### config.mk
export PLATFORM = asap7
export DESIGN_NAME = uart_job_dispatch
export DESIGN_NICKNAME = d
export VERILOG_FILES = /design/src/rtl/uart_proto_pkg.sv /design/src/rtl/crc32.sv /design/src/rtl/uart_resp_parser.sv /design/src/rtl/uart_job_dispatch.sv
export SDC_FILE = /design/constraint.sdc
export NUM_CORES = 1
export LEC_CHECK = 0
export ABC_AREA = 1
export BUFFER_PORTS_ARGS = -buffer_cell BUFx2_ASAP7_75t_R
export CORE_UTILIZATION = 60
export CORNER = WC
export DETAILED_ROUTE_END_ITERATION = 12
export PLACE_DENSITY = 0.88
export SYNTH_ARGS = -nofsm -noshare
export SYNTH_HDL_FRONTEND = slang
export SYNTH_SLANG_ARGS = --single-unit
### constraint.sdc
# times in ps, capacitances in fF
create_clock -name comm_clk -period 980 [get_ports comm_clk]
set_input_delay 147 -clock comm_clk [delete_from_list [all_inputs] [get_ports comm_clk]]
set_output_delay 147 -clock comm_clk [all_outputs]
set_load 5 [all_outputs]
### src/rtl/uart_proto_pkg.sv
// Shared message codes, frame geometry and state/event types for the miner UART packet protocol.
package uart_proto_pkg;
  localparam logic [7:0] MSG_INFO     = 8'd0;
  localparam logic [7:0] MSG_INVALID  = 8'd1;
  localparam logic [7:0] MSG_PUSH_JOB = 8'd2;
  localparam logic [7:0] MSG_NONCE    = 8'd3;
  localparam logic [7:0] MSG_ACK      = 8'd4;
  localparam logic [7:0] MSG_RESEND   = 8'd5;

  localparam int JOB_SIZE     = 416;
  localparam int PUSH_JOB_LEN = 60;
  localparam int HDR_LEN      = 4;
  localparam int CRC_LEN      = 4;

  typedef enum logic [1:0] {TX_IDLE, TX_SEND, TX_GAP, TX_WAIT_RESP} tx_state_t;
  typedef enum logic [1:0] {EV_NONE, EV_ACK, EV_RESEND, EV_INVALID} resp_event_t;
endpackage

### src/rtl/crc32.sv
// Shared CRC32 engine: poly 04C11DB7, init all-ones, MSB first, no final xor,
// so a receiver running it over payload plus appended CRC ends at zero.
module crc32 (
  input  logic        clk,
  input  logic        reset,
  input  logic        clear,
  input  logic        valid,
  input  logic [7:0]  data,
  output logic [31:0] crc
);
  function automatic logic [31:0] crc_byte(input logic [31:0] c, input logic [7:0] d);
    logic [31:0] r;
    r = c;
    for (int i = 7; i >= 0; i--)
      r = (r[31] ^ d[i]) ? ({r[30:0], 1'b0} ^ 32'h04C11DB7) : {r[30:0], 1'b0};
    return r;
  endfunction

  always_ff @(posedge clk) begin
    if (reset || clear) crc <= 32'hFFFF_FFFF;
    else if (valid)     crc <= crc_byte(crc, data);
  end
endmodule

### src/rtl/uart_resp_parser.sv
// Response-frame parser: length-prefixed framing, inter-byte gap abort, and
// registered one-cycle event / nonce outputs.
module uart_resp_parser
  import uart_proto_pkg::*;
#(
  parameter int RX_GAP_TIMEOUT = 20000
) (
  input  logic        clk,
  input  logic        reset,
  input  logic        received,
  input  logic [7:0]  rx_byte,
  output resp_event_t resp_evt,
  output logic        nonce_valid,
  output logic [31:0] nonce
);
  logic [7:0]  count;
  logic [7:0]  len;
  logic [7:0]  msg_type;
  logic [23:0] nonce_sr;
  logic [31:0] gap;
  logic [7:0]  type_now;
  logic        last;

  // The type byte may arrive on the very cycle the frame completes.
  always_comb begin
    type_now = (count == 8'd3) ? rx_byte : msg_type;
    last     = (count != 8'd0) && ((count + 8'd1) == len);
  end

  always_ff @(posedge clk) begin
    if (reset) begin
      count       <= 8'd0;
      len         <= 8'd0;
      msg_type    <= 8'd0;
      nonce_sr    <= 24'd0;
      gap         <= 32'd0;
      resp_evt    <= EV_NONE;
      nonce_valid <= 1'b0;
      nonce       <= 32'd0;
    end else begin
      resp_evt    <= EV_NONE;
      nonce_valid <= 1'b0;
      if (received) begin
        gap <= 32'd0;
        if (count == 8'd0) begin
          if (rx_byte == 8'd1)       resp_evt <= EV_ACK;
          else if (rx_byte != 8'd0) begin
            len   <= rx_byte;
            count <= 8'd1;
          end
        end else begin
          count    <= last ? 8'd0 : count + 8'd1;
          nonce_sr <= {nonce_sr[15:0], rx_byte};
          if (count == 8'd3) msg_type <= rx_byte;
          if (last && count >= 8'd3) begin
            case (type_now)
              MSG_RESEND:  resp_evt <= EV_RESEND;
              MSG_INVALID: resp_evt <= EV_INVALID;
              MSG_NONCE: if (len == 8'd8) begin
                nonce       <= {nonce_sr, rx_byte};
                nonce_valid <= 1'b1;
              end
              default: ;
            endcase
          end
        end
      end else if (count != 8'd0) begin
        if (gap == 32'(RX_GAP_TIMEOUT - 1)) begin
          count <= 8'd0;
          gap   <= 32'd0;
        end else begin
          gap <= gap + 32'd1;
        end
      end
    end
  end
endmodule

### src/rtl/uart_job_dispatch.sv
// Host side of the miner UART protocol: frames a job as MSG_PUSH_JOB with CRC32 and retries on RESEND/timeout.
// Optional retry statistics are enabled by defining UART_JOB_DISPATCH_STATS_EN.
module uart_job_dispatch #(
  parameter int JOB_SIZE       = 416,
  parameter int MAX_RETRIES    = 3,
  parameter int RESP_TIMEOUT   = 200000,
  parameter int RX_GAP_TIMEOUT = 20000
) (
  input  logic                comm_clk,
  input  logic                reset,
  input  logic                job_valid,
  output logic                job_ready,
  input  logic [JOB_SIZE-1:0] job,
  output logic [7:0]          tx_byte,
  output logic                transmit,
  input  logic                is_transmitting,
  input  logic                received,
  input  logic [7:0]          rx_byte,
  output logic                nonce_valid,
  output logic [31:0]         nonce,
  output logic                job_acked,
  output logic                job_failed,
  output logic [15:0]         stat_retries
);
  import uart_proto_pkg::*;

  localparam logic [5:0] FRAME_END = 6'(PUSH_JOB_LEN);
  localparam logic [5:0] CRC_POS   = 6'(PUSH_JOB_LEN - CRC_LEN);

  tx_state_t          state, state_next;
  logic [JOB_SIZE-1:0] job_q;
  logic [5:0]          idx, idx_next;
  logic [7:0]          retries, retries_next;
  logic [31:0]         timer, timer_next;
  logic                send_now, retry_now, acked_next, failed_next, crc_clear;
  logic [7:0]          frame_byte;
  logic [8:0]          pay_bit;
  logic [31:0]         crc;
  resp_event_t         resp_evt;

  uart_resp_parser #(.RX_GAP_TIMEOUT(RX_GAP_TIMEOUT)) u_parser (
    .clk(comm_clk), .reset(reset), .received(received), .rx_byte(rx_byte),
    .resp_evt(resp_evt), .nonce_valid(nonce_valid), .nonce(nonce)
  );

  // CRC restarts whenever a frame (first or retried) begins from byte 0.
  assign crc_clear = (state == TX_IDLE) || retry_now;

  crc32 u_crc (
    .clk(comm_clk), .reset(reset), .clear(crc_clear),
    .valid(send_now && (idx < CRC_POS)), .data(frame_byte), .crc(crc)
  );

  always_comb begin
    pay_bit = {idx - 6'd4, 3'b000};
    case (idx)
      6'd0:            frame_byte = 8'(PUSH_JOB_LEN);
      6'd1, 6'd2:      frame_byte = 8'h00;
      6'd3:            frame_byte = MSG_PUSH_JOB;
      CRC_POS:         frame_byte = crc[31:24];
      CRC_POS + 6'd1:  frame_byte = crc[23:16];
      CRC_POS + 6'd2:  frame_byte = crc[15:8];
      CRC_POS + 6'd3:  frame_byte = crc[7:0];
      default:         frame_byte = (idx < CRC_POS) ? job_q[pay_bit +: 8] : 8'h00;
    endcase
  end

  always_comb begin
    state_next   = state;
    idx_next     = idx;
    retries_next = retries;
    timer_next   = timer;
    send_now     = 1'b0;
    retry_now    = 1'b0;
    acked_next   = 1'b0;
    failed_next  = 1'b0;
    case (state)
      TX_IDLE: if (job_valid && job_ready) begin
        idx_next     = 6'd0;
        retries_next = 8'd0;
        state_next   = TX_SEND;
      end
      TX_SEND: if (!is_transmitting) begin
        send_now   = 1'b1;
        idx_next   = idx + 6'd1;
        state_next = TX_GAP;
      end
      TX_GAP: begin
        if (idx == FRAME_END) begin
          timer_next = 32'd0;
          state_next = TX_WAIT_RESP;
        end else begin
          state_next = TX_SEND;
        end
      end
      TX_WAIT_RESP: begin
        timer_next = timer + 32'd1;
        if (resp_evt == EV_ACK) begin
          acked_next = 1'b1;
          state_next = TX_IDLE;
        end else if (resp_evt == EV_INVALID) begin
          failed_next = 1'b1;
          state_next  = TX_IDLE;
        end else if (resp_evt == EV_RESEND || timer == 32'(RESP_TIMEOUT)) begin
          if (retries < 8'(MAX_RETRIES)) begin
            retry_now    = 1'b1;
            retries_next = retries + 8'd1;
            idx_next     = 6'd0;
            state_next   = TX_SEND;
          end else begin
            failed_next = 1'b1;
            state_next  = TX_IDLE;
          end
        end
      end
      default: state_next = TX_IDLE;
    endcase
  end

  always_ff @(posedge comm_clk) begin
    if (reset) begin
      state      <= TX_IDLE;
      idx        <= 6'd0;
      retries    <= 8'd0;
      timer      <= 32'd0;
      tx_byte    <= 8'h00;
      transmit   <= 1'b0;
      job_ready  <= 1'b0;
      job_acked  <= 1'b0;
      job_failed <= 1'b0;
    end else begin
      state      <= state_next;
      idx        <= idx_next;
      retries    <= retries_next;
      timer      <= timer_next;
      transmit   <= send_now;
      if (send_now) tx_byte <= frame_byte;
      job_ready  <= (state_next == TX_IDLE);
      job_acked  <= acked_next;
      job_failed <= failed_next;
    end
  end

  always_ff @(posedge comm_clk) begin
    if (state == TX_IDLE && job_valid && job_ready) job_q <= job;
  end

`ifdef UART_JOB_DISPATCH_STATS_EN
  logic [15:0] stat_q;
  always_ff @(posedge comm_clk) begin
    if (reset)                              stat_q <= 16'd0;
    else if (retry_now && stat_q != 16'hFFFF) stat_q <= stat_q + 16'd1;
  end
  assign stat_retries = stat_q;
`else
  assign stat_retries = 16'd0;
`endif
endmodule

### asap7_excerpts/config.mk
# Excerpt of asap7/config.mk
# A value set with ?= is a default, which the design's own settings replace.
export DONT_USE_CELLS          = *x1p*_ASAP7* *xp*_ASAP7*
export DONT_USE_CELLS          += SDF* ICG*
export IO_PLACER_H             ?= M4
export IO_PLACER_V             ?= M5
export MIN_ROUTING_LAYER       ?= M2
export MIN_CLK_ROUTING_LAYER   ?= M4
export MAX_ROUTING_LAYER       ?= M7
### asap7_excerpts/tech.lef
# Excerpt of asap7/lef/asap7_tech_1x_201209.lef
LAYER M2
  TYPE ROUTING ;
  DIRECTION HORIZONTAL ;
  WIDTH 0.018 ;
  PITCH 0.045 0.036 ;
END M2
LAYER M3
  TYPE ROUTING ;
  DIRECTION VERTICAL ;
  PITCH 0.036 ;
  WIDTH 0.018 ;
END M3
LAYER M4
  TYPE ROUTING ;
  DIRECTION HORIZONTAL ;
  PITCH 0.048 ;
  WIDTH 0.024 ;
END M4
LAYER M5
  TYPE ROUTING ;
  DIRECTION VERTICAL ;
  PITCH 0.048 ;
  WIDTH 0.024 ;
END M5
LAYER M6
  TYPE ROUTING ;
  DIRECTION HORIZONTAL ;
  PITCH 0.064 ;
  WIDTH 0.032 ;
END M6
LAYER M7
  TYPE ROUTING ;
  DIRECTION VERTICAL ;
  PITCH 0.064 ;
  WIDTH 0.032 ;
  TYPE ROUTING ;
  DIRECTION VERTICAL ;
END M7
# Excerpt of asap7/lef/asap7sc7p5t_28_R_1x_220121a.lef
SITE asap7sc7p5t
  CLASS CORE ;
  SIZE 0.054 BY 0.270 ;
END asap7sc7p5t
### asap7_excerpts/setRC.tcl
# Excerpt of asap7/setRC.tcl
# kohm/um and fF/um, for estimates until the routed wires are extracted.
set_layer_rc -layer M2 -resistance 4.62311E-02 -capacitance 1.84542E-01
set_layer_rc -layer M3 -resistance 3.63251E-02 -capacitance 1.53955E-01
set_layer_rc -layer M4 -resistance 2.03083E-02 -capacitance 1.89434E-01
set_layer_rc -layer M5 -resistance 1.93005E-02 -capacitance 1.71593E-01
set_layer_rc -layer M6 -resistance 1.18619E-02 -capacitance 1.76146E-01
set_layer_rc -layer M7 -resistance 1.25311E-02 -capacitance 1.47030E-01
set_wire_rc -signal -resistance 3.23151E-02 -capacitance 1.73323E-01
set_wire_rc -clock -resistance 5.13971E-02 -capacitance 1.44549E-01
### asap7_excerpts/cells.lib
/* Excerpt of the cell library that the flow read, with its values unchanged. Cells: for some kinds
   of gate, the type with the most instances after synthesis of the first run. It also covers part
   of the worst setup path after synthesis of the first run. Some of that path's arcs have their
   delay table, with only the index points near the path's slews and loads. Of an arc's conditions,
   only those that set its delay on the path are kept. Units and nominal conditions, the same in
   each file, are given once. Other cells, attributes and tables are omitted. */
/* asap7/lib/NLDM/asap7sc7p5t_AO_RVT_SS_nldm_211120.lib.gz */
library (asap7sc7p5t_AO_RVT_SS_nldm_211120) {
  delay_model : table_lookup;
  capacitive_load_unit (1,ff);
  leakage_power_unit : "1pW";
  time_unit : "1ps";
  voltage_unit : "1V";
  nom_temperature : 100;
  nom_voltage : 0.63;
  operating_conditions (PVT_0P63V_100C) {
    process : 1;
    temperature : 100;
    voltage : 0.63;
  }
  lu_table_template (delay_template_7x7_x1) {
    variable_1 : input_net_transition;
    variable_2 : total_output_net_capacitance;
  }
  cell (AO21x1_ASAP7_75t_R) {
    area : 0.08748;
    leakage_power () {
      value : 1595.57;
    }
    pin (Y) {
      direction : output;
      function : "(A1 * A2) + (B)";
      max_capacitance : 46.08;
    }
    pin (A1) {
      direction : input;
      capacitance : 0.514506;
    }
    pin (A2) {
      direction : input;
      capacitance : 0.528252;
    }
    pin (B) {
      direction : input;
      capacitance : 0.529141;
    }
  }
  cell (AOI21x1_ASAP7_75t_R) {
    area : 0.11664;
    pin (Y) {
      direction : output;
      function : "(!A1 * !B) + (!A2 * !B)";
      max_capacitance : 23.04;
      timing () {
        related_pin : "A1";
        timing_sense : negative_unate;
        timing_type : combinational;
        cell_fall (delay_template_7x7_x1) {
          index_1 ("20, 40, 80");
          index_2 ("0.36, 0.72, 1.44");
          values ( \
            "14.0961, 15.9777, 19.2885", \
            "18.4353, 21.0085, 25.3524", \
            "24.279, 27.6946, 33.7085" \
          );
        }
      }
    }
    pin (A1) {
      direction : input;
      capacitance : 1.02945;
    }
    pin (A2) {
      direction : input;
      capacitance : 0.885352;
    }
    pin (B) {
      direction : input;
      capacitance : 1.06635;
    }
  }
}
/* asap7/lib/NLDM/asap7sc7p5t_INVBUF_RVT_SS_nldm_220122.lib.gz */
library (asap7sc7p5t_INVBUF_RVT_SS_nldm_211120) {
  lu_table_template (delay_template_7x7_x1) {
    variable_1 : input_net_transition;
    variable_2 : total_output_net_capacitance;
  }
  cell (BUFx2_ASAP7_75t_R) {
    area : 0.0729;
    pin (Y) {
      direction : output;
      function : "A";
      max_capacitance : 92.16;
      timing () {
        related_pin : "A";
        timing_sense : positive_unate;
        timing_type : combinational;
        cell_rise (delay_template_7x7_x1) {
          index_1 ("20, 40");
          index_2 ("5.76, 11.52");
          values ( \
            "44.8399, 63.53", \
            "51.6744, 70.2806" \
          );
        }
      }
    }
    pin (A) {
      direction : input;
      capacitance : 0.5065;
    }
  }
  cell (INVx1_ASAP7_75t_R) {
    area : 0.04374;
    leakage_power () {
      value : 707.158;
    }
    pin (Y) {
      direction : output;
      function : "!A";
      max_capacitance : 46.08;
    }
    pin (A) {
      direction : input;
      capacitance : 0.578766;
    }
  }
}
/* asap7/lib/NLDM/asap7sc7p5t_SEQ_RVT_SS_nldm_220123.lib */
library (asap7sc7p5t_SEQ_RVT_SS_nldm_220123) {
  cell (DFFHQNx1_ASAP7_75t_R) {
    area : 0.2916;
    leakage_power () {
      value : 3148.24;
    }
    pin (QN) {
      direction : output;
      function : "IQN";
      max_capacitance : 46.08;
    }
    pin (CLK) {
      direction : input;
      capacitance : 0.446638;
    }
    pin (D) {
      direction : input;
      capacitance : 0.524726;
    }
    ff (IQN,IQNN) {
      clocked_on : "CLK";
      next_state : "!D";
    }
  }
}
/* asap7/lib/NLDM/asap7sc7p5t_SIMPLE_RVT_SS_nldm_211120.lib.gz */
library (asap7sc7p5t_SIMPLE_RVT_SS_nldm_211120) {
  lu_table_template (delay_template_7x7_x1) {
    variable_1 : input_net_transition;
    variable_2 : total_output_net_capacitance;
  }
  cell (AND3x1_ASAP7_75t_R) {
    area : 0.08748;
    leakage_power () {
      value : 1507.8;
    }
    pin (Y) {
      direction : output;
      function : "(A * B * C)";
      max_capacitance : 46.08;
    }
    pin (A) {
      direction : input;
      capacitance : 0.548668;
    }
    pin (B) {
      direction : input;
      capacitance : 0.511133;
    }
    pin (C) {
      direction : input;
      capacitance : 0.510343;
    }
  }
  cell (NAND2x2_ASAP7_75t_R) {
    area : 0.1458;
    pin (Y) {
      direction : output;
      function : "(!A) + (!B)";
      max_capacitance : 92.16;
      timing () {
        related_pin : "A";
        timing_sense : negative_unate;
        timing_type : combinational;
        cell_rise (delay_template_7x7_x1) {
          index_1 ("20, 40, 80");
          index_2 ("2.88, 5.76, 11.52");
          values ( \
            "24.9434, 34.3372, 53.0471", \
            "32.4294, 42.0363, 60.6491", \
            "43.7543, 56.1302, 75.4847" \
          );
        }
      }
    }
    pin (A) {
      direction : input;
      capacitance : 1.79122;
    }
    pin (B) {
      direction : input;
      capacitance : 1.91095;
    }
  }
  cell (NOR2x1_ASAP7_75t_R) {
    area : 0.08748;
    leakage_power () {
      value : 1352.53;
    }
    pin (Y) {
      direction : output;
      function : "(!A * !B)";
      max_capacitance : 46.08;
    }
    pin (A) {
      direction : input;
      capacitance : 0.940205;
    }
    pin (B) {
      direction : input;
      capacitance : 0.955654;
    }
  }
  cell (NOR2x2_ASAP7_75t_R) {
    area : 0.1458;
    pin (Y) {
      direction : output;
      function : "(!A * !B)";
      max_capacitance : 92.16;
      timing () {
        related_pin : "B";
        timing_sense : negative_unate;
        timing_type : combinational;
        cell_fall (delay_template_7x7_x1) {
          index_1 ("80, 160, 320");
          index_2 ("2.88, 5.76");
          values ( \
            "35.3628, 46.5631", \
            "48.7032, 64.3616", \
            "67.5355, 89.3344" \
          );
        }
      }
    }
    pin (A) {
      direction : input;
      capacitance : 1.81013;
    }
    pin (B) {
      direction : input;
      capacitance : 1.92722;
    }
  }
  cell (XOR2x2_ASAP7_75t_R) {
    area : 0.16038;
    pin (Y) {
      direction : output;
      function : "(A * !B) + (!A * B)";
      max_capacitance : 92.16;
      timing () {
        related_pin : "A";
        timing_sense : negative_unate;
        timing_type : combinational;
        when : "B";
        cell_rise (delay_template_7x7_x1) {
          index_1 ("40, 80, 160");
          index_2 ("1.44, 2.88, 5.76");
          values ( \
            "58.6494, 64.6361, 74.9699", \
            "67.591, 73.5733, 83.9488", \
            "80.065, 86.0556, 96.3892" \
          );
        }
      }
    }
    pin (A) {
      direction : input;
      capacitance : 0.847255;
    }
    pin (B) {
      direction : input;
      capacitance : 0.901156;
    }
  }
}
Cells and area after synthesis of the first run, for the excerpt's cell types --
Cells by type:
- DFFHQNx1 | count 623, total area 181.667 µm²
- AO21x1 | count 552, total area 48.289 µm²
- INVx1 | count 542, total area 23.707 µm²
- AND3x1 | count 355, total area 31.055 µm²
- NOR2x1 | count 346, total area 30.268 µm²
- BUFx2 | count 246, total area 17.933 µm²
- AOI21x1 | count 175, total area 20.412 µm²
- XOR2x2 | count 62, total area 9.944 µm²
- NAND2x2 | count 15, total area 2.187 µm²
- NOR2x2 | count 7, total area 1.021 µm²
- types not in the excerpt (33) | count 846, total area 95.295 µm²
- all cells | count 3769, total area 461.778 µm²

Cell delays on the worst setup path before layout of the first run --
No wires, ideal clock.
Start of the path: path type reg2reg, clock arrival at the launching flip-flop 0.0 ps
Arcs:
- DFFHQNx1 | arc CLK -> QN, edge in and out rise -> fall, slew at the input 0.0 ps, output load 1.12 fF, arc delay 71.7 ps
- BUFx6f | arc A -> Y, edge in and out fall -> fall, slew at the input 35.8 ps, output load 8.50 fF, arc delay 40.3 ps
- NAND2x2 | arc B -> Y, edge in and out fall -> rise, slew at the input 21.9 ps, output load 10.36 fF, arc delay 47.7 ps
- NOR2x2 | arc B -> Y, edge in and out rise -> fall, slew at the input 84.2 ps, output load 5.33 fF, arc delay 45.8 ps
- XOR2x2 | arc A -> Y, edge in and out fall -> rise, slew at the input 47.0 ps, output load 2.15 fF, arc delay 63.2 ps
- BUFx2 | arc A -> Y, edge in and out rise -> rise, slew at the input 25.9 ps, output load 10.52 fF, arc delay 62.3 ps
- OAI21x1 | arc B -> Y, edge in and out rise -> fall, slew at the input 79.6 ps, output load 1.02 fF, arc delay 30.3 ps
- OAI21x1 | arc A1 -> Y, edge in and out fall -> rise, slew at the input 32.6 ps, output load 2.30 fF, arc delay 33.6 ps
- OAI21x1 | arc A2 -> Y, edge in and out rise -> fall, slew at the input 47.3 ps, output load 1.73 fF, arc delay 25.5 ps
- NAND2x2 | arc A -> Y, edge in and out fall -> rise, slew at the input 36.2 ps, output load 4.82 fF, arc delay 37.4 ps
- XOR2x2 | arc A -> Y, edge in and out rise -> fall, slew at the input 48.1 ps, output load 2.68 fF, arc delay 54.3 ps
- NAND2x1 | arc A -> Y, edge in and out fall -> rise, slew at the input 25.1 ps, output load 2.97 fF, arc delay 37.0 ps
- AOI21x1 | arc A1 -> Y, edge in and out rise -> fall, slew at the input 53.7 ps, output load 0.95 fF, arc delay 24.9 ps
- NOR2x1 | arc B -> Y, edge in and out fall -> rise, slew at the input 26.9 ps, output load 2.73 fF, arc delay 31.8 ps
- OAI21x1 | arc A2 -> Y, edge in and out rise -> fall, slew at the input 47.2 ps, output load 0.87 fF, arc delay 20.8 ps
- OAI21x1 | arc A2 -> Y, edge in and out fall -> rise, slew at the input 26.9 ps, output load 0.52 fF, arc delay 19.0 ps
End of the path: arrival 645.6 ps, required time 950.0 ps, path slack 304.4 ps

==> results of run 1 <==
## cells by family after synthesis
logic type             after synthesis
other                                1
buffers and inverters              839
AO/OA/AOI/OAI                     1163
XOR/XNOR                            69
AND/OR/NAND/NOR                   1074
flip-flops                         623
## layout make-up
cell class / instances / area (um^2)
Clock buffer: 56 / 15.1
Clock inverter: 7 / 0.860
Fill cell: 3761 / 260
Inverter: 553 / 24.5
Multi-Input combinational cell: 2306 / 233
Sequential cell: 623 / 182
Tap cell: 256 / 7.46
Tie cell: 16 / 0.700
Timing Repair Buffer: 527 / 39.6
## cell usage in the layout, fill, tap and decap left out, types with 7 or more instances in the layout
cell | netlist | final
BUFx2 | 246 | 503
NOR3x1 | 12 | 12
INVx1 | 542 | 538
BUFx16f | 0 | 32
OA211x2 | 28 | 28
AOI22x1 | 79 | 79
AND3x1 | 355 | 355
AND2x2 | 58 | 58
OAI22x1 | 55 | 55
AO21x1 | 552 | 552
INVx3 | 3 | 7
OA21x2 | 73 | 73
NAND2x2 | 15 | 15
OAI21x1 | 145 | 145
BUFx6f | 9 | 7
TIELOx1 | 1 | 16
BUFx3 | 22 | 10
AOI21x1 | 175 | 175
OR3x1 | 58 | 58
XOR2x2 | 62 | 62
NAND2x1 | 149 | 149
NOR2x1 | 346 | 346
INVx2 | 7 | 9
AO22x1 | 40 | 40
NOR2x2 | 7 | 7
NAND3x1 | 22 | 22
AND4x1 | 28 | 28
DFFHQNx1 | 623 | 621
BUFx5 | 3 | 11
AND5x1 | 12 | 12
## routing by layer
metal	track usage	vias to the layer above	wire length (um)
M1	-	13000	-
M2	0.333	18100	3740
M3	0.297	2554	5350
M4	0.0467	402	1520
M5	0.0428	12	529
M6	0	4	5
M7	0.00175	-	15
## per-stage QoR
stage / hold slack (ps) / total power [W] / cell area (um^2) / instances / setup WS [ps]
2_1_floorplan: 74.8 / 0.00184 / 462 / 3784 / 304
3_3_place_gp: 76.7 / 0.00194 / 487 / 4281 / 147
3_5_place_dp: 77.5 / 0.00196 / 487 / 4281 / 135
4_1_cts: 37.5 / 0.00240 / 503 / 4344 / 126
5_1_grt: 33.2 / 0.00247 / 503 / 4344 / 82.2
6_report: 42.0 / 0.00241 / 503 / 4344 / 106
## worst reg2reg max path: stages (launching register included)
cell,delay (ps)
DFFHQNx1,134
NAND2x2,92
NOR2x2,60
XOR2x2,111
INVx3,77
AOI21x1,42
AOI21x1,33
NAND3x1,40
NAND2x2,32
XOR2x2,73
NAND2x1,35
AOI21x1,26
NOR2x1,33
AND2x2,43
OAI21x1,18
## state kept, by name, summed over array words and instances (netlist names), 24 cells and up
register / count
job_q: 416
timer: 32
u_crc.crc: 32
u_parser.gap: 32
u_parser.nonce: 32
u_parser.nonce_sr: 24
## cell usage after synthesis (4+ instances only)
library cell	n	area (um^2)
INVx2	7	0.408
OR4x1	4	0.408
OAI21x1	145	16.9
BUFx3	22	1.92
NAND3x1	22	3.53
DFFHQNx1	623	182
XNOR2x2	6	0.962
AND3x1	355	31.1
AOI22x1	79	11.5
AO21x1	552	48.3
AOI211x1	5	0.875
OA21x2	73	7.45
XOR2x2	62	9.94
NAND2x1	149	13.0
BUFx4f	4	0.467
NOR3x1	12	1.92
NOR2x1	346	30.3
AO32x1	6	0.700
OA211x2	28	3.27
OR2x2	5	0.437
BUFx2	246	17.9
OAI22x1	55	8.02
AO22x1	40	5.25
AND2x2	58	5.07
NAND2x2	15	2.19
OR3x1	58	5.07
BUFx6f	9	1.31
AOI21x1	175	20.4
INVx1	542	23.7
NOR2x2	7	1.02
AND4x1	28	2.86
AND5x1	12	1.40
## path summary, 6_finish.rpt
check | start | to | cells past startpoint
max reg2reg | idx[3] | u_crc.crc[8] | 14
min reg2reg | u_parser.nonce_sr[22] | u_parser.nonce_sr[22] | 1
max | idx[3] | u_crc.crc[8] | 14
min | job[128] | job_q[128] | 2
## where the power goes
part / internal (W) / switching [W]
clock network: 0.000257 / 0.000207
logic: 0.000371 / 0.000451
registers: 0.000996 / 0.000125
==> metrics.md, run 1 <==
| Metric | Value |
|---|---|
| Compound-Gate Fraction of Synth Area | `0.268` |
| Core area | `763 um^2` |
| XOR/XNOR share of the synthesized area | `0.0240` |
| Initial core utilization | `0.605` |
| Slew margin rel. | `0.148` |
| GPL Wtd Cong | `between 0.6 and 0.7` |
| Cell chosen for the clock root | `BUFx8` |
| Drc violations | `0` |
| Share of cells above drive strength 1 | `0.212` |
| CP Data Arrival Time | `between 900 and 1000 ps` |
| Final Setup Violations | `0` |
| Post-Syn Area per Cell | `roughly 0.12 um^2` |
| Crit Path Max Fanout | `14` |
| Crit share post-route | `0.892` |
| Clk sinks | `623` |
| DR pass1 iterations | `4` |
| Setup Buffers After CTS | `0` |
| Clock latency on the worst-skew pair | `about 140 ps` |
| Final core occ | `0.660` |
| Final nets | `between 4,000 and 5,000` |
| Most Frequent Cell on Critical Path | `AOI21x1` |
| Leakage | `6020 nW` |
| Tightest Pin Transition | `273 ps` |
| Crit-path slowest cell | `DFFHQNx1` |
| Final hold viol count | `0` |
| Crit-path max cell delay | `134 ps` |
| CTS tree | `done` |
| Synth Flop Type | `DFFHQNx1` |
| CTS H-tree depth | `2` |
| Pwr dens | `4800 mW/mm^2` |
| Clock skew | `15.2 ps` |
| Pin count of the biggest net entering global routing | `107` |
| Crit end category | `register` |
| Max Cap Viol | `0` |
| GRT overflow | `0` |
| Final ANT Viol Nets | `0` |
| Number of global-route vias before repair | `30,500` |
| Routed len/inst | `2.57 um` |
| Hold Buf Count CTS | `0` |
| Status | `finished, final reports clean` |
| Flop2flop setup slack | `106 ps` |
| Drt initial violations | `877` |
| Total CTS buffers | `36` |
| Chip Width | `~30 um` |
| Area of the mapped netlist | `around 460 um^2` |
| Synth Instances | `3,769` |
| ANT cells | `0` |
| Main combinational cell family by area after synthesis | `compound AO/OA/AOI/OAI gates` |
| Crit path cell chain | `NAND2x2 -> NOR2x2 -> XOR2x2 -> INVx3 -> AOI21x1 -> AOI21x1 -> NAND3x1 -> NAND2x2 -> XOR2x2 -> NAND2x1 -> AOI21x1 -> NOR2x1 -> AND2x2 -> OAI21x1` |
| Row cnt | `102` |
| VDD IR max | `3000 uV` |
| Tmin final | `between 800 and 900 ps` |
| Synthesis Warnings | `1` |
| TNS Setup | `0 ps` |
| RSZ-0062 raised after global routing | `no` |
| CP delay by family, top | `simple AND/OR/NAND/NOR gates` |
| Distinct cells, synth | `43` |
| Vias per cell | `7.84` |
| Yosys reg bits | `623` |
| Die Y | `29.7 um` |
| Cts repair resizes | `0` |
| Startpoint Class | `register` |
| Global-route wire length before repair | `16,700 um` |
| Simple-gate portion of the synthesized area | `0.214` |
| IO Pins | `490` |
| Adder-cell area share of the yosys netlist | `0` |
| Hold WC Path Type | `in2reg` |
| Clock Path Buffers | `3` |
| Sequential element share of the synthesized area | `0.393` |
| GRT Util Overall | `0.147` |
| DIE AREA | `885 um^2` |
| Fmax achieved | `1140 MHz` |
| HPWL Detailed | `8520 um` |
| Count of pins over their slew limit | `0` |
| Critical path class | `reg2reg` |
| Buf+Inv Stages, Crit Path | `1` |
| Buffers on Ports | `473` |
| CP required | `1083 ps` |
| FFs w/ async S/R, synth | `0` |
| Clk slew on worst S/H paths | `roughly 26 ps` |
| Area delta synth->final | `8.98%` |
| Via Count | `34,000` |
| Routed Wire Length | `11,200 um` |
Power figures use the tool's default switching activity.
==> run 2: changes to the inputs <==
Settings changed: CORE_UTILIZATION 60 to 59, PLACE_DENSITY 0.88 to 0.87.
Clock period 980 ps to 990 ps, I/O delays scaled along.
==> run 2 against run 1 <==
The flow now finishes with violations (max-slew violations). Die area up 1.6%. Critical endpoint is now u_crc.crc[11]. Clock skew up 2.0 ps. Register-to-register slack worse by 23 ps. Largest power group unchanged. Critical path depth up 4. Via count up 0.19%. Flip-flop and latch count unchanged. Critical path type unchanged. Wire length about the same. Final area about the same. Sequential share of layout area about the same. Non-clock buffer count up 1.
==> metrics.md, run 2 (synthesis gave the netlist of run 1 again) <==
| Metric | Value |
|---|---|
| Status | `finished with violations` |
| Failing checks | `max-slew violations` |
| CP delay by family, top | `simple AND/OR/NAND/NOR gates` |
| CTS H-tree depth | `2 (unchanged)` |
| Clk sinks | `623 (unchanged)` |
| ANT cells | `0 (unchanged)` |
| Cell chosen for the clock root | `BUFx8` |
| Global-route wire length before repair | `16,600 um (-0.34%)` |
| Buf+Inv Stages, Crit Path | `4 (+3)` |
| Cts repair resizes | `0 (unchanged)` |
| Clk slew on worst S/H paths | `25 ps (about the same)` |
| Crit end category | `register` |
| Routed Wire Length | `11,200 um (about the same)` |
| Max Cap Viol | `0 (unchanged)` |
| IO Pins | `490 (unchanged)` |
| Final Setup Violations | `0 (unchanged)` |
| GPL Wtd Cong | `0.613 (-2.4%)` |
| Biggest register | `job_q` |
| Crit Path Max Fanout | `34 (+20)` |
| Initial core utilization | `0.595 (-0.0105)` |
| Die Y | `30.0 um (+0.79%)` |
| Vias per cell | `7.84 (about the same)` |
| Pin count of the biggest net entering global routing | `104 (-2.8%)` |
| Via Count | `34,100 (+0.19%)` |
| Final ANT Viol Nets | `0 (unchanged)` |
| Critical path class | `reg2reg` |
| Share of cells above drive strength 1 | `0.212 (+0.000526)` |
| RSZ-0062 raised after global routing | `no` |
| Buffers on Ports | `473 (unchanged)` |
| Setup Buffers After CTS | `0 (unchanged)` |
| Final nets | `4,493 (+0.022%)` |
| Startpoint Class | `register` |
| Largest register FFs | `416 (unchanged)` |
| Worst Setup SP | `idx[1]` |
| CP Data Arrival Time | `1013 ps (+35 ps)` |
| Drc violations | `0 (unchanged)` |
| Clock latency on the worst-skew pair | `140 ps (+4 ps)` |
| Hold_ws | `40.5 ps (-1.48 ps)` |
| Chip Width | `30.0 um (+0.79%)` |
| Most common cell after layout, fill and taps aside | `DFFHQNx1` |
| TNS Setup | `0 ps (unchanged)` |
| Fmax achieved | `1100 MHz (-3.6%)` |
| Row cnt | `103 (+0.98%)` |
| DR pass1 iterations | `4 (unchanged)` |
| Crit-path max cell delay | `179 ps (+45 ps)` |
| Clock Path Buffers | `3 (unchanged)` |
| Crit path cell chain | `INVx3 -> BUFx5 -> NAND2x1 -> BUFx3 -> OAI22x1 -> OAI21x1 -> NAND2x1 -> INVx1 -> AOI21x1 -> OAI21x1 -> NAND2x1 -> OAI21x1 -> NAND2x2 -> NOR2x1 -> NOR2x1 -> XOR2x2 -> AND2x2 -> OAI21x1` |
| Core area | `776 um^2 (+1.8%)` |
| Hold WC Path Type | `in2reg` |
| Final hold viol count | `0 (unchanged)` |
| Count of pins over their slew limit | `14 (+14)` |
| GRT Util Overall | `0.145 (-0.00187)` |
| Clock skew | `17.2 ps (+2.04 ps)` |
| Drt initial violations | `819 (-6.6%)` |
| HPWL Detailed | `8450 um (-0.78%)` |
| Min-Delay Startpoint | `job[128]` |
| Area delta synth->final | `9.06% (about the same)` |
| Reg-to-reg startpoint | `idx[1]` |
| Most frequent cells in the layout | `DFFHQNx1 (621), AO21x1 (552), INVx1 (539)` |
| CP required | `1096 ps (+12 ps)` |
| Crit share post-route | `0.916 (+0.0243)` |
| Leakage | `6010 nW (-0.11%)` |
| CTS tree | `done` |
| Pwr dens | `4740 mW/mm^2 (-1.2%)` |
| Hold Buf Count CTS | `0 (unchanged)` |
| Tmin final | `907 ps (+33.0 ps)` |
| Slew margin rel. | `-0.0113 (-0.159)` |
| Crit-path slowest cell | `DFFHQNx3` |
| VDD IR max | `2560 uV (-15%)` |
| Total CTS buffers | `36 (unchanged)` |
| DIE AREA | `899 um^2 (+1.6%)` |
| Most Frequent Cell on Critical Path | `OAI21x1` |
| GRT overflow | `0 (unchanged)` |
| Tightest Pin Transition | `324 ps (+51.0 ps)` |
| Routed len/inst | `2.57 um (about the same)` |
| Number of global-route vias before repair | `30,700 (+0.73%)` |
==> run 2: per-layer routing <==
layer  global-route usage  wire [um]  vias to the layer above
M1                      -          -                    13000
M2                  0.327       3740                    18100
M3                  0.291       5330                     2564
M4                 0.0460       1500                      432
M5                 0.0471        596                        8
M6                      0          2                        0
M7                      0          0                        -
==> run 2: layout make-up <==
| type | instances | area, um^2 |
|---|---|---|
| tie cells | 16 | 0.700 |
| inverters | 553 | 24.5 |
| repair buffers | 528 | 39.5 |
| fillers | 3877 | 273 |
| clock inverters | 8 | 1.50 |
| clock buffers | 58 | 14.9 |
| flip-flops and latches | 623 | 182 |
| multi-input cells | 2306 | 233 |
| well taps | 258 | 7.52 |
==> run 2: report_power, final <==
part           internal, W  leakage, nW  switching, W  total (W)
combinational     0.000367         3870      0.000445   0.000816
clock             0.000249          332      0.000209   0.000458
sequential        0.000986         1810      0.000123    0.00111
total              0.00160         6010      0.000776    0.00239
==> run 2: worst register-to-register path: stages, from the launching register on <==
cell and delay [ps]:
DFFHQNx3 179, INVx3 37, BUFx5 92, NAND2x1 35, BUFx3 76, OAI22x1 38, OAI21x1 24, NAND2x1 29
INVx1 18, AOI21x1 22, OAI21x1 27, NAND2x1 33, OAI21x1 29, NAND2x2 45, NOR2x1 40, NOR2x1 44
XOR2x2 55, AND2x2 34, OAI21x1 17
==> run 2: path summary, 6_finish.rpt <==
kind	slack [ps]	cells after the start	endpoint
worst max-delay path	83	18	u_crc.crc[11]
worst min register to register	78	1	u_parser.nonce_sr[19]
worst min-delay path	41	2	job_q[128]
worst max register to register	83	18	u_crc.crc[11]
==> run 2: per-stage QoR <==
step	power, W	cells	util	worst slack (ps)	area [um^2]
final	0.00239	4350	0.649	82.9	504
after CTS	0.00238	4350	0.649	93.1	504
after global placement	0.00192	4284	0.628	114	487
after floorplan	0.00183	3784	-	314	462
after detailed placement	0.00193	4284	0.628	103	487
after global routing	0.00245	4350	0.649	56.0	504
==> run 3: changes to the inputs <==
Settings changed: CORE_MARGIN set to 2.
==> run 3 against run 2 <==
The run now ends clean. Final area down 0.13%. Sequential share of layout area about the same. Via count down 0.36%. Fmax up 0.15%. Die area up 14%. Final cell count unchanged. Worst hold slack worse by 3.0 ps. Critical path type unchanged.
==> metrics.md, run 3 (synthesis gave the netlist of run 1 again) <==
| Metric | Value |
|---|---|
| Status | `finished, final reports clean` |
| Fin area | `503 um^2 (-0.13%)` |
| DIE AREA | `0.00102 mm^2 (+14%)` |
| Routed len/inst | `2.68 um (+4.2%)` |
| Final hold viol count | `0 (unchanged)` |
| CTS H-tree depth | `2 (unchanged)` |
| Pwr dens | `4700 mW/mm^2 (-0.69%)` |
| Row cnt | `103 (unchanged)` |
| RSZ-0062 raised after global routing | `no` |
| Startpoint Class | `register` |
| Initial core utilization | `0.595 (unchanged)` |
| Chip Width | `32.0 um (+6.7%)` |
| Biggest register | `job_q` |
| Final Setup Violations | `0 (unchanged)` |
| Tot Pwr | `0.00237 W (-0.82%)` |
| Clock latency on the worst-skew pair | `140 ps (about the same)` |
| Reg-to-reg startpoint | `idx[1]` |
| Hold Buf Count CTS | `0 (unchanged)` |
| ANT cells | `0 (unchanged)` |
| Area after DPL | `487 um^2 (about the same)` |
| IO Pins | `490 (unchanged)` |
| R2r worst-path depth | `17 (-1)` |
| Via Count | `34,000 (-0.36%)` |
| CP Data Arrival Time | `1009 ps (-3 ps)` |
| Count of pins over their slew limit | `0 (-14)` |
| Place WS | `105 ps (+1.64 ps)` |
| CTS tree | `done` |
| TNS Setup | `0 ps (unchanged)` |
| Buffers on Ports | `473 (unchanged)` |
| Clk slew on worst S/H paths | `31 ps (+6 ps)` |
| Share of cells above drive strength 1 | `0.212 (unchanged)` |
| Max Cap Viol | `0 (unchanged)` |
| Clock Path Buffers | `3 (unchanged)` |
| Min-Delay Startpoint | `job[183]` |
| Hold depth | `2 (unchanged)` |
| GPL Wtd Cong | `0.619 (+0.91%)` |
| Vias per cell | `7.81 (-0.36%)` |
| HPWL Detailed | `8900 um (+5.3%)` |
| Most frequent cells in the layout | `DFFHQNx1 (621), AO21x1 (552), INVx1 (539)` |
| Leakage | `6000 nW (-0.24%)` |
| Crit Path Max Fanout | `29 (-15%)` |
| Tmin final | `906 ps (-1.38 ps)` |
| FF-to-FF End | `u_crc.crc[11]` |
| Setup Buffers After CTS | `0 (unchanged)` |
| Drc violations | `0 (unchanged)` |
| Final ANT Viol Nets | `0 (unchanged)` |
| Cell chosen for the clock root | `BUFx8` |
| Die Y | `32.0 um (+6.7%)` |
| Number of global-route vias before repair | `30,200 (-1.6%)` |
| Fin worst setup slack | `84.3 ps (+1.38 ps)` |
| CP required | `1094 ps (-2 ps)` |
| Core area | `776 um^2 (unchanged)` |
| Cts repair resizes | `0 (unchanged)` |
| Critical path class | `reg2reg` |
| Clk sinks | `623 (unchanged)` |
| Pin count of the biggest net entering global routing | `116 (+12%)` |
| Routed Wire Length | `11,600 um (+4.2%)` |
| Slew margin rel. | `0.154 (+0.165)` |
| Flop2flop setup slack | `84 ps (about the same)` |
| Clock skew | `18.6 ps (+1.36 ps)` |
| Fmax achieved | `1100 MHz (+0.15%)` |
| GRT Util Overall | `0.131 (-0.0144)` |
| Largest register FFs | `416 (unchanged)` |
| Final nets | `4,493 (unchanged)` |
| GRT overflow | `0 (unchanged)` |
| Hold WC Path Type | `in2reg` |
| Tightest Pin Transition | `271 ps (-52.9 ps)` |
| VDD IR max | `2930 uV (+15%)` |
| Crit end category | `register` |
| Area delta synth->final | `8.92%` |
| DR pass1 iterations | `4 (unchanged)` |
| Total CTS buffers | `36 (unchanged)` |
| Most common cell after layout, fill and taps aside | `DFFHQNx1` |
| Hold EP | `job_q[183]` |
| Global-route wire length before repair | `17,200 um (+3.3%)` |
| Drt initial violations | `804 (-1.8%)` |
| Crit share post-route | `0.915 (-0.00140)` |
[run 3: changes by cell type in the layout (fill, tap and decap cells not counted), sizes merged]
cell | before | now
BUF | 586 | 581
INV | 558 | 563
[run 3: final cells by class]
class	instances	area (um^2)
sequential	623	182
tap	258	7.52
fill	3997	273
clock inverter	13	1.88
clock buffer	53	13.7
multi-input combinational	2306	233
inverter	553	24.5
timing repair buffer	528	39.6
tie	16	0.700
[run 3: how the worst max path moves through the flow]
stage,depth (start not counted),startpoint,to
floorplan,15,idx[3],u_crc.crc[11]
global placement,17,idx[1],u_crc.crc[8]
detailed placement,17,idx[1],u_crc.crc[11]
CTS,17,idx[1],u_crc.crc[11]
global route,16,idx[1],u_crc.crc[11]
finish,17,idx[1],u_crc.crc[11]
[run 3: report_power, final]
part | switching (W) | internal (W) | leakage, nW
Clock | 0.000211 | 0.000232 | 314
Combinational | 0.000443 | 0.000367 | 3880
Sequential | 0.000121 | 0.000986 | 1810
Total | 0.000775 | 0.00158 | 6000
[run 3: critical path, cell delays in order, from the launching register on]
cell and delay (ps):
DFFHQNx3 154, BUFx2 91, NAND2x2 70, BUFx5 97
OAI22x1 43, OAI21x1 28, NAND2x1 18, INVx1 18
AOI21x1 19, OAI21x1 33, NAND2x1 24, OAI21x1 35
AND2x2 47, NOR2x1 26, NOR2x1 41, XOR2x2 54
AND2x2 34, OAI21x1 17
[run 3: metal layers]
metal | wire [um] | vias up | GRT usage | share of wire
M3 | 5240 | 2494 | 0.248 | 0.45
M2 | 3900 | 18100 | 0.288 | 0.33
M6 | 0 | 0 | 0 | 0
M1 | - | 13000 | - | -
M4 | 1720 | 423 | 0.0539 | 0.15
M5 | 786 | 6 | 0.0536 | 0.068
M7 | 0 | - | 0 | 0
[run 3: per-stage QoR]
stage,std cells,hold slack (ps),utilization
finish,4350,37.5,0.648
global route,4350,33.3,0.648
CTS,4350,35.5,0.648
detailed placement,4284,78.0,0.628
global placement,4284,76.7,0.628
floorplan,3784,74.8,-
